## config.mk

```make
export PLATFORM = asap7
export DESIGN_NAME = sifive_scope_capture_ctrl
export DESIGN_NICKNAME = d
export VERILOG_FILES = /design/src/rtl/sifive_scope_pkg.sv /design/src/rtl/sifive_scope_sample_ram.sv /design/src/rtl/sifive_scope_capture_ctrl.sv
export SDC_FILE = /design/constraint.sdc
export NUM_CORES = 1
export LEC_CHECK = 0
export BUFFER_PORTS_ARGS = -buffer_cell BUFx3_ASAP7_75t_R
export CAP_MARGIN = 20
export CORE_MARGIN = 1
export CORE_UTILIZATION = 60
export CORNER = BC
export CTS_BUF_LIST = BUFx4_ASAP7_75t_R
export DETAILED_ROUTE_END_ITERATION = 12
export PLACE_DENSITY = 0.8
export SETUP_SLACK_MARGIN = 40.0
export SLEW_MARGIN = 30
export SYNTH_ARGS = -nofsm -noshare
export SYNTH_HDL_FRONTEND = slang
export SYNTH_HIERARCHICAL = 1
export SYNTH_MINIMUM_KEEP_SIZE = 0
export SYNTH_SLANG_ARGS = --single-unit
```

## constraint.sdc

```tcl
# times in ps, capacitances in fF
create_clock -name clock -period 270 [get_ports clock]
set_input_delay 13.5 -clock clock [delete_from_list [all_inputs] [get_ports clock]]
set_output_delay 13.5 -clock clock [all_outputs]
set_load 3 [all_outputs]
```

## src/rtl/sifive_scope_pkg.sv

```systemverilog
// Shared types for the scope capture sequencer: FSM state encoding and timestamp width.
// Timestamp storage is enabled by defining SIFIVE_SCOPE_CAPTURE_TIMESTAMP_EN.
package sifive_scope_pkg;

   localparam int TS_W = 16;

   localparam logic [1:0] ST_ENC_IDLE  = 2'd0;
   localparam logic [1:0] ST_ENC_ARMED = 2'd1;
   localparam logic [1:0] ST_ENC_POST  = 2'd2;
   localparam logic [1:0] ST_ENC_DONE  = 2'd3;

   typedef enum logic [1:0] {
      ST_IDLE  = ST_ENC_IDLE,
      ST_ARMED = ST_ENC_ARMED,
      ST_POST  = ST_ENC_POST,
      ST_DONE  = ST_ENC_DONE
   } scope_state_e;

endpackage

```

## src/rtl/sifive_scope_sample_ram.sv

```systemverilog
// Circular sample storage for the scope capture sequencer: one synchronous write port,
// one asynchronous read port. Contents are not reset; the controller tracks validity.
module sifive_scope_sample_ram #(
   parameter int WORD_W = 32,
   parameter int DEPTH  = 16,
   parameter int AW     = $clog2(DEPTH)
) (
   input  logic              clock,
   input  logic              wr_en,
   input  logic [AW-1:0]     wr_addr,
   input  logic [WORD_W-1:0] wr_data,
   input  logic [AW-1:0]     rd_addr,
   output logic [WORD_W-1:0] rd_data
);

   logic [WORD_W-1:0] mem [DEPTH];

   always_ff @(posedge clock) begin
      if (wr_en) mem[wr_addr] <= wr_data;
   end

   assign rd_data = mem[rd_addr];

endmodule

```

## src/rtl/sifive_scope_capture_ctrl.sv

```systemverilog
// Scope trigger/capture sequencer: pre-trigger history, post-trigger collection, oldest-first drain.
// Define SIFIVE_SCOPE_CAPTURE_TIMESTAMP_EN to store a 16-bit cycle stamp with every sample.
module sifive_scope_capture_ctrl
   import sifive_scope_pkg::*;
#(
   parameter int DATA_W = 32,
   parameter int DEPTH  = 16,
   parameter int CNT_W  = 8
) (
   input  logic              clock,
   input  logic              reset,
   input  logic              cfg_arm,
   input  logic              cfg_abort,
   input  logic [DATA_W-1:0] cfg_trig_mask,
   input  logic [DATA_W-1:0] cfg_trig_value,
   input  logic [CNT_W-1:0]  cfg_post_cnt,
   input  logic              tap_valid,
   input  logic              tap_clk_en,
   input  logic [DATA_W-1:0] tap_data,
   output logic              rd_valid,
   input  logic              rd_ready,
   output logic [DATA_W-1:0] rd_data,
`ifdef SIFIVE_SCOPE_CAPTURE_TIMESTAMP_EN
   output logic [TS_W-1:0]   rd_timestamp,
`endif
   output logic [1:0]        state_o,
   output logic              triggered,
   output logic              overflow
);

   localparam int AW = $clog2(DEPTH);
   localparam int CW = AW + 1;
`ifdef SIFIVE_SCOPE_CAPTURE_TIMESTAMP_EN
   localparam int WORD_W = DATA_W + TS_W;
`else
   localparam int WORD_W = DATA_W;
`endif

   scope_state_e      state;
   logic [AW-1:0]     wr_ptr;
   logic [AW-1:0]     rd_ptr;
   logic [CW-1:0]     count;
   logic [CNT_W-1:0]  post_rem;

   logic              sample;
   logic              hit;
   logic              capturing;
   logic              wr_en;
   logic              full;
   logic [WORD_W-1:0] wr_word;
   logic [WORD_W-1:0] rd_word;

   assign sample    = tap_valid & tap_clk_en;
   assign hit       = sample & ((tap_data & cfg_trig_mask) == (cfg_trig_value & cfg_trig_mask));
   assign capturing = (state == ST_ARMED) || (state == ST_POST);
   assign wr_en     = capturing & sample & ~cfg_abort;
   assign full      = (count == CW'(DEPTH));

`ifdef SIFIVE_SCOPE_CAPTURE_TIMESTAMP_EN
   logic [TS_W-1:0] ts_cnt;

   always_ff @(posedge clock or posedge reset) begin
      if (reset) ts_cnt <= '0;
      else       ts_cnt <= ts_cnt + TS_W'(1);
   end

   assign wr_word      = {ts_cnt, tap_data};
   assign rd_timestamp = rd_valid ? rd_word[DATA_W +: TS_W] : '0;
`else
   assign wr_word = tap_data;
`endif

   sifive_scope_sample_ram #(
      .WORD_W (WORD_W),
      .DEPTH  (DEPTH),
      .AW     (AW)
   ) u_ram (
      .clock   (clock),
      .wr_en   (wr_en),
      .wr_addr (wr_ptr),
      .wr_data (wr_word),
      .rd_addr (rd_ptr),
      .rd_data (rd_word)
   );

   // Stored-sample bookkeeping is shared by ARMED and POST; the case only handles transitions.
   always_ff @(posedge clock or posedge reset) begin
      if (reset) begin
         state     <= ST_IDLE;
         wr_ptr    <= '0;
         rd_ptr    <= '0;
         count     <= '0;
         post_rem  <= '0;
         triggered <= 1'b0;
         overflow  <= 1'b0;
      end else if (cfg_abort) begin
         state    <= ST_IDLE;
         wr_ptr   <= '0;
         rd_ptr   <= '0;
         count    <= '0;
         post_rem <= '0;
      end else begin
         if (wr_en) begin
            wr_ptr <= wr_ptr + AW'(1);
            if (full) begin
               rd_ptr   <= rd_ptr + AW'(1);
               overflow <= 1'b1;
            end else begin
               count <= count + CW'(1);
            end
         end

         case (state)
            ST_IDLE: begin
               if (cfg_arm) begin
                  state     <= ST_ARMED;
                  wr_ptr    <= '0;
                  rd_ptr    <= '0;
                  count     <= '0;
                  post_rem  <= '0;
                  triggered <= 1'b0;
                  overflow  <= 1'b0;
               end
            end
            ST_ARMED: begin
               if (hit) begin
                  triggered <= 1'b1;
                  post_rem  <= cfg_post_cnt;
                  state     <= (cfg_post_cnt == '0) ? ST_DONE : ST_POST;
               end
            end
            ST_POST: begin
               if (sample) begin
                  post_rem <= (post_rem == '0) ? '0 : post_rem - CNT_W'(1);
                  if (post_rem <= CNT_W'(1)) state <= ST_DONE;
               end
            end
            ST_DONE: begin
               if (count == '0) begin
                  state <= ST_IDLE;
               end else if (rd_ready) begin
                  rd_ptr <= rd_ptr + AW'(1);
                  count  <= count - CW'(1);
                  if (count == CW'(1)) state <= ST_IDLE;
               end
            end
            default: state <= ST_IDLE;
         endcase
      end
   end

   assign rd_valid = (state == ST_DONE) && (count != '0);
   assign rd_data  = rd_valid ? rd_word[DATA_W-1:0] : '0;
   assign state_o  = state;

endmodule
```

== Yosys cells after proc, flatten, opt, wreduce, memory -nomap -nowiden ==
Memory sizes are Yosys's and may differ from the RTL's.
Index checks and enable logic that the tools add are counted.
Word-level totals
  register bits after elaboration: 25
  bits in latches: 0
  bits in writable memories: 512
  bits in read-only memories: 0
  output and inout bits: 37
  word-level logic and storage cells: 91
  memories kept: 1
Memory list
  u_ram.mem: depth 16, width 32, rd ports 1, clocked after memory_dff 0, wr ports 1, RTL line sifive_scope_sample_ram.sv:16  | logic [WORD_W-1:0] mem [DEPTH];
Cells by class
  add/sub/neg operators: 5
  $mul: 0
  divide/modulo/power cells: 0
  magnitude comparators: 1
  equal/unequal tests: 14
  shift-type cells: 0
  mux-type cells: 44
  bitwise logic cells: 7
  reductions and logical operators: 12
Operator list (number)
  32-bit AND: 2
  4-bit 2-to-1 mux: 10
  8-bit 2-to-1 mux: 5
  32-bit == test: 1
  32-bit 2-to-1 mux: 1
  5-bit 2-to-1 mux: 6
  8-bit one-hot mux with 3 select lines: 1
  8-bit logical NOT: 2
  2-bit 2-to-1 mux: 8
  5-bit one-hot mux with 2 select lines: 1
  1-bit 2-to-1 mux: 9
  3-bit inequality test (second input constant): 3
  4-bit by 1-bit adder with 4-bit output (second input constant): 2
  8-bit by 1-bit less-or-equal comparator with 1-bit output (second input constant): 1
  4-bit inequality test (second input constant): 2
  2-bit one-hot mux with 4 select lines: 1
  4-bit one-hot mux with 2 select lines: 1
  4-bit AND reduction: 2
  8-bit by 1-bit subtractor with 8-bit output (second input constant): 1
  6-bit AND reduction: 1
  5-bit by 1-bit adder with 5-bit output (second input constant): 1
  5-bit by 1-bit == test with 1-bit output (second input constant): 1
  5-bit == test (second input constant): 1
  5-bit logical NOT: 1
  other kinds (14): 19

== Logic depth before layout (Yosys ltp) ==
  word-level depth: 9
  depth in mapped cells: 9

== Cells and area by module ==
Netlist, hierarchy kept.
Modules (own cells, without submodules)
  sifive_scope_sample_ram: instances 1, cells an instance 2673, area an instance 340.764 um^2, seq. area each 149.299 um^2
  sifive_scope_capture_ctrl: instances 1, cells an instance 284, area an instance 37.660 um^2, seq. area each 9.477 um^2

== Least setup slack after synthesis ==
Ideal clock, no wire load.
  path type: register to register
  start: register state[1] (netlist: state_o[1])
  end: memory u_ram.mem[13][23]
  library setup time: 7.8 ps
  arrival: 249.4 ps
  data required time: 262.2 ps
  path slack: 12.8 ps
  cell stages (with the launch flop): 10
  buffers on the path: 3
  period minus slack after synthesis: 257.2 ps
  cell sequence: DFFASRHQNx1 XNOR2x1 OR3x1 INVx1 BUFx2 AND5x1 BUFx6f BUFx3 NOR2x1 AO21x1
Between the ends
  cells in the longest elaborated chain, start to end: 6
  elaborated cells between the ends (all ways): 7
  those cells by class: eq/ne: 2; mux: 2; bitwise: 2; reduce/logical: 1
Ends and longest elaborated chain
  start, declared: RTL line sifive_scope_capture_ctrl.sv:39  | scope_state_e state;
  start signal, assigned: RTL line sifive_scope_capture_ctrl.sv:129  | state <= (cfg_post_cnt == '0) ? ST_DONE : ST_POST;
  2-bit by 1-bit == test with 1-bit output or 2-bit == test (tied branches): RTL line sifive_scope_capture_ctrl.sv:55  | assign capturing = (state == ST_ARMED) || (state == ST_POST);
  1-bit logical OR *: RTL line sifive_scope_capture_ctrl.sv:55
  1-bit AND * (2 in series): RTL line sifive_scope_capture_ctrl.sv:56  | assign wr_en = capturing & sample & ~cfg_abort;
  via wr_en: RTL line sifive_scope_capture_ctrl.sv:48  | logic wr_en;
  1-bit 2-to-1 mux *: RTL line sifive_scope_sample_ram.sv:19  | if (wr_en) mem[wr_addr] <= wr_data;
  1-bit 2-to-1 mux (implied by the code) *: RTL line sifive_scope_sample_ram.sv:19
  end, declared: RTL line sifive_scope_sample_ram.sv:16
The timed path passes the listed nets; every way through them passes the cells marked *.

== Final worst setup path ==
  start: register rd_ptr[0]
  end: output port rd_data[16]
Between the ends
  cells in the longest elaborated chain, start to end: 2
Ends and longest elaborated chain
  start, declared: RTL line sifive_scope_capture_ctrl.sv:41  | logic [AW-1:0] rd_ptr;
  start signal, assigned: RTL line sifive_scope_capture_ctrl.sv:106  | rd_ptr <= rd_ptr + AW'(1);
  start signal, assigned: RTL line sifive_scope_capture_ctrl.sv:142  | rd_ptr <= rd_ptr + AW'(1);
  memory 16 x 32 bit
  via rd_word[16]: RTL line sifive_scope_capture_ctrl.sv:51  | logic [WORD_W-1:0] rd_word;
  32-bit 2-to-1 mux: RTL line sifive_scope_capture_ctrl.sv:153  | assign rd_data = rd_valid ? rd_word[DATA_W-1:0] : '0;
  end, declared: RTL line sifive_scope_capture_ctrl.sv:22  | output logic [DATA_W-1:0] rd_data,
The timed path passes the listed nets, and every way through them passes these cells.

==> out/metrics.yaml <==
switching_share_pct: 24.7
p_int_w: 0.00480
drive_gt1_share_pct: 44.2
clock.fmax_ghz: 3.00
status: "complete, but fails checks"
nets: 3549
clkPwrFrac_pct: 37.4
ff2ff_path_depth: 10
ios: 148
port_buffers: 147
grt_max_degree: 66
synthCells: 2957
hp-class: "in -> reg"
drv_slew: 0
crit_fanout: 35
wl_per_cell_um: 2.99
ys_warn_count: 33
dieArea_um2: 735
combPwrFrac_pct: 12.7
seq_power_share_pct: 49.8
grtUsageTotal_pct: 15.8
powerDensity_mw_per_mm2: 13600
gp_congestion: 0.575
timing.reg2reg.setup_slack_ps: 4
fin_ws_ps: -63.3
cp_num_buf_inv: 4
die_w_um: 27.1
setup_tns_ps: -1722
drc_errors: 0
p_leak_nw: 366
viasPerCell: 8.25
violations: "negative setup slack"
synthArstFlopShare_pct: 4.66
clockBufferDepth: 3
fin_crit_ps: 333
nFillCells: 2415
numCtsBuffers: 91
finish.instance_area_um2: 468
vdd_drop_max_mv: 4.63
rsz0062_at_grt: "yes"
ys_ff_latch: 537
num_rows: 92
clock-sinks: 537
skew_ps: 6.40
hold_depth: 6
ys_seq_area_share_pct: 42.0
end_kind: "output pin"
grt_pass1_vias: 26600
multi_input_area_um2: 199
insertion_delay_ps: 81
dr.pass1.iters: 4
grt-ovfl-total: 0
start_util_pct: 60.8
grt_pass1_wl_um: 14700
synth_area_per_cell_um2: 0.128
holdCritStartpoint: "tap_data[19]"
layout_common_cells: "DFFHQNx1 (512), AO21x1 (459), NOR2x1 (303)"
path_cells: "INVx3 > INVx5 > BUFx6f > OA211x2 > OA33x2 > AND2x2 > AND2x2 > BUFx6f"
cp.arrival_ps: 320
cts_tree: "built"
drt-total-wl_um: 11100
netlist-cell-type-count: 38
root_buffer: "BUFx4"
cp.required_ps: 257
relSlewSlack_pct: 73.7
setup.worst_path.start: "rd_ptr[0]"
drt-initial-drc-count: 947
placed_cell_area_um2: 390
r2r_end: "u_ram/mem[8][21]"
setup_viol: 32
area_growth_pct: 23.6
maxCapViolCount: 0
crit_family: "compound AO/OA/AOI/OAI gates"
synth_ff_type: "DFFHQNx1"
clk_pin_slew_ps: 14
synth_area_um2: 378
fp.coreArea_um2: 622
slowest_stage: "DFFASRHQNx1"
hold_violations: 0
diodes: 0
crit_path_max_incr_delay_ps: 49
htree_levels: 3
num_vias: 30500
setup.worst_path.class: "reg -> out"
finalCritPeriodShare_pct: 123
cp-start-kind: "flip-flop"
die_h_um: 27.1
regToRegStartpoint: "state_o[1]"
layout_commonest_cell: "DFFHQNx1"
p_switching_w: 0.00157
seq_area_um2: 159
postRouteAntennaNets: 0
holdPathEnd: "u_ram/mem[10][19]"
place_hpwl_um: 5390
worst_slew_pin_slew_ps: 84.2
-- power by group through the flow --
stage | clock network (W) | registers, W | logic, W
finish | 0.00239 | 0.00318 | 0.000811
global route | 0.00247 | 0.00318 | 0.000834
CTS | 0.00235 | 0.00316 | 0.000763
detailed placement | 0 | 0.00326 | 0.000671
global placement | 0 | 0.00326 | 0.000666
floorplan | 0 | 0.00325 | 0.000549
-- cells by family (layout without fill, tap and decap cells) --
| kind of cell | after synthesis | after routing | synth area share [%] |
|---|---|---|---|
| other cells | 1 | 25 | 0.0116 |
| buf+inv | 543 | 1069 | 9.62 |
| compound gates | 906 | 906 | 24.9 |
| flops | 537 | 537 | 42.0 |
| simple gates | 926 | 928 | 21.6 |
| xor+xnor | 44 | 44 | 1.87 |
-- worst max-delay path by stage --
stage	to	cells past startpoint
2_1_floorplan	u_ram/mem[6][10]	9
3_3_place_gp	rd_data[30]	8
3_5_place_dp	rd_data[11]	9
4_1_cts	rd_data[13]	10
5_1_grt	rd_data[14]	8
6_report	rd_data[16]	8
-- stage by stage --
step,hold slack [ps],worst slack (ps),power [W],std cells,util (%)
after floorplan,16.5,36.3,0.00380,2981,-
after global placement,35.0,21.4,0.00393,3175,62.7
after detailed placement,35.8,17.7,0.00393,3175,62.7
after CTS,0.544,-53.1,0.00628,3630,71.6
after global routing,0.533,-70.2,0.00648,3693,75.1
final,2.33,-63.3,0.00637,3693,75.1
-- state kept, by name (all words and copies together), names as in the netlist --
name,flops
wr_ptr,4
triggered,1
overflow,1
rd_ptr,4
state_o,2
count,5
u_ram/mem,512
post_rem,8
-- synth_stat cells (2+ instances only) --
cell type,instances,area [um^2]
DFFHQNx1,512,149
AO21x1,459,40.2
NOR2x1,457,40.0
NAND2x1,334,29.2
INVx1,285,12.5
OA211x2,268,31.3
BUFx2,149,10.9
AND2x2,73,6.39
OA21x2,69,7.04
OA33x2,64,9.33
BUFx6f,45,6.56
BUFx3,42,3.67
XOR2x2,36,5.77
DFFASRHQNx1,25,9.48
BUFx4f,20,2.33
AO22x1,14,1.84
AND3x1,13,1.14
OR3x1,11,0.962
AND4x1,9,0.919
OAI21x1,9,1.05
OR2x2,9,0.787
AND5x1,8,0.933
AOI221x1,8,1.63
AOI21x1,7,0.816
XNOR2x2,6,0.962
OR4x1,5,0.510
AOI211x1,4,0.700
OR5x1,3,0.350
AO32x1,2,0.233
BUFx12f,2,0.525
OR3x4,2,0.262
-- routing by layer --
metal	global-route usage [%]	routed length, um	vias to the layer above
M1	-	-	10800
M3	33.1	5480	2985
M2	35.5	3410	16100
M5	3.74	459	22
M6	0	13	6
M4	4.35	1680	462
M7	0.0152	21	-
-- final cells by class --
cell class / instances / share of cell area, %
tap: 184 / 1.15
timing repair buffer: 620 / 16.1
sequential: 537 / 34.0
clock buffer: 135 / 2.95
tie: 25 / 0.234
multi-input combinational: 1878 / 42.6
inverter: 285 / 2.71
clock inverter: 29 / 0.390
-- worst register-to-register path, delay by kind of cell (launching register included) --
kind                      cells  stage delay (ps)
xor gates and xnor gates      1               14
and+or+nand+nor               3              105
AOI/OAI and AO/OA             1               18
buffers and inverters         5               80
DFF                           1               46
-- timing repair --
| item | CTS | global route |
|---|---|---|
| setup endpoints to repair | 290 | 540 |
| cloned | 60 | 27 |
| resized for setup | 313 | 300 |
| pin swaps | 28 | 53 |
| hold endpoints to repair | 562 | 0 |
| setup buffers | 53 | 36 |
| hold buffers | 178 | 0 |
Power figures use the tool's default switching activity.
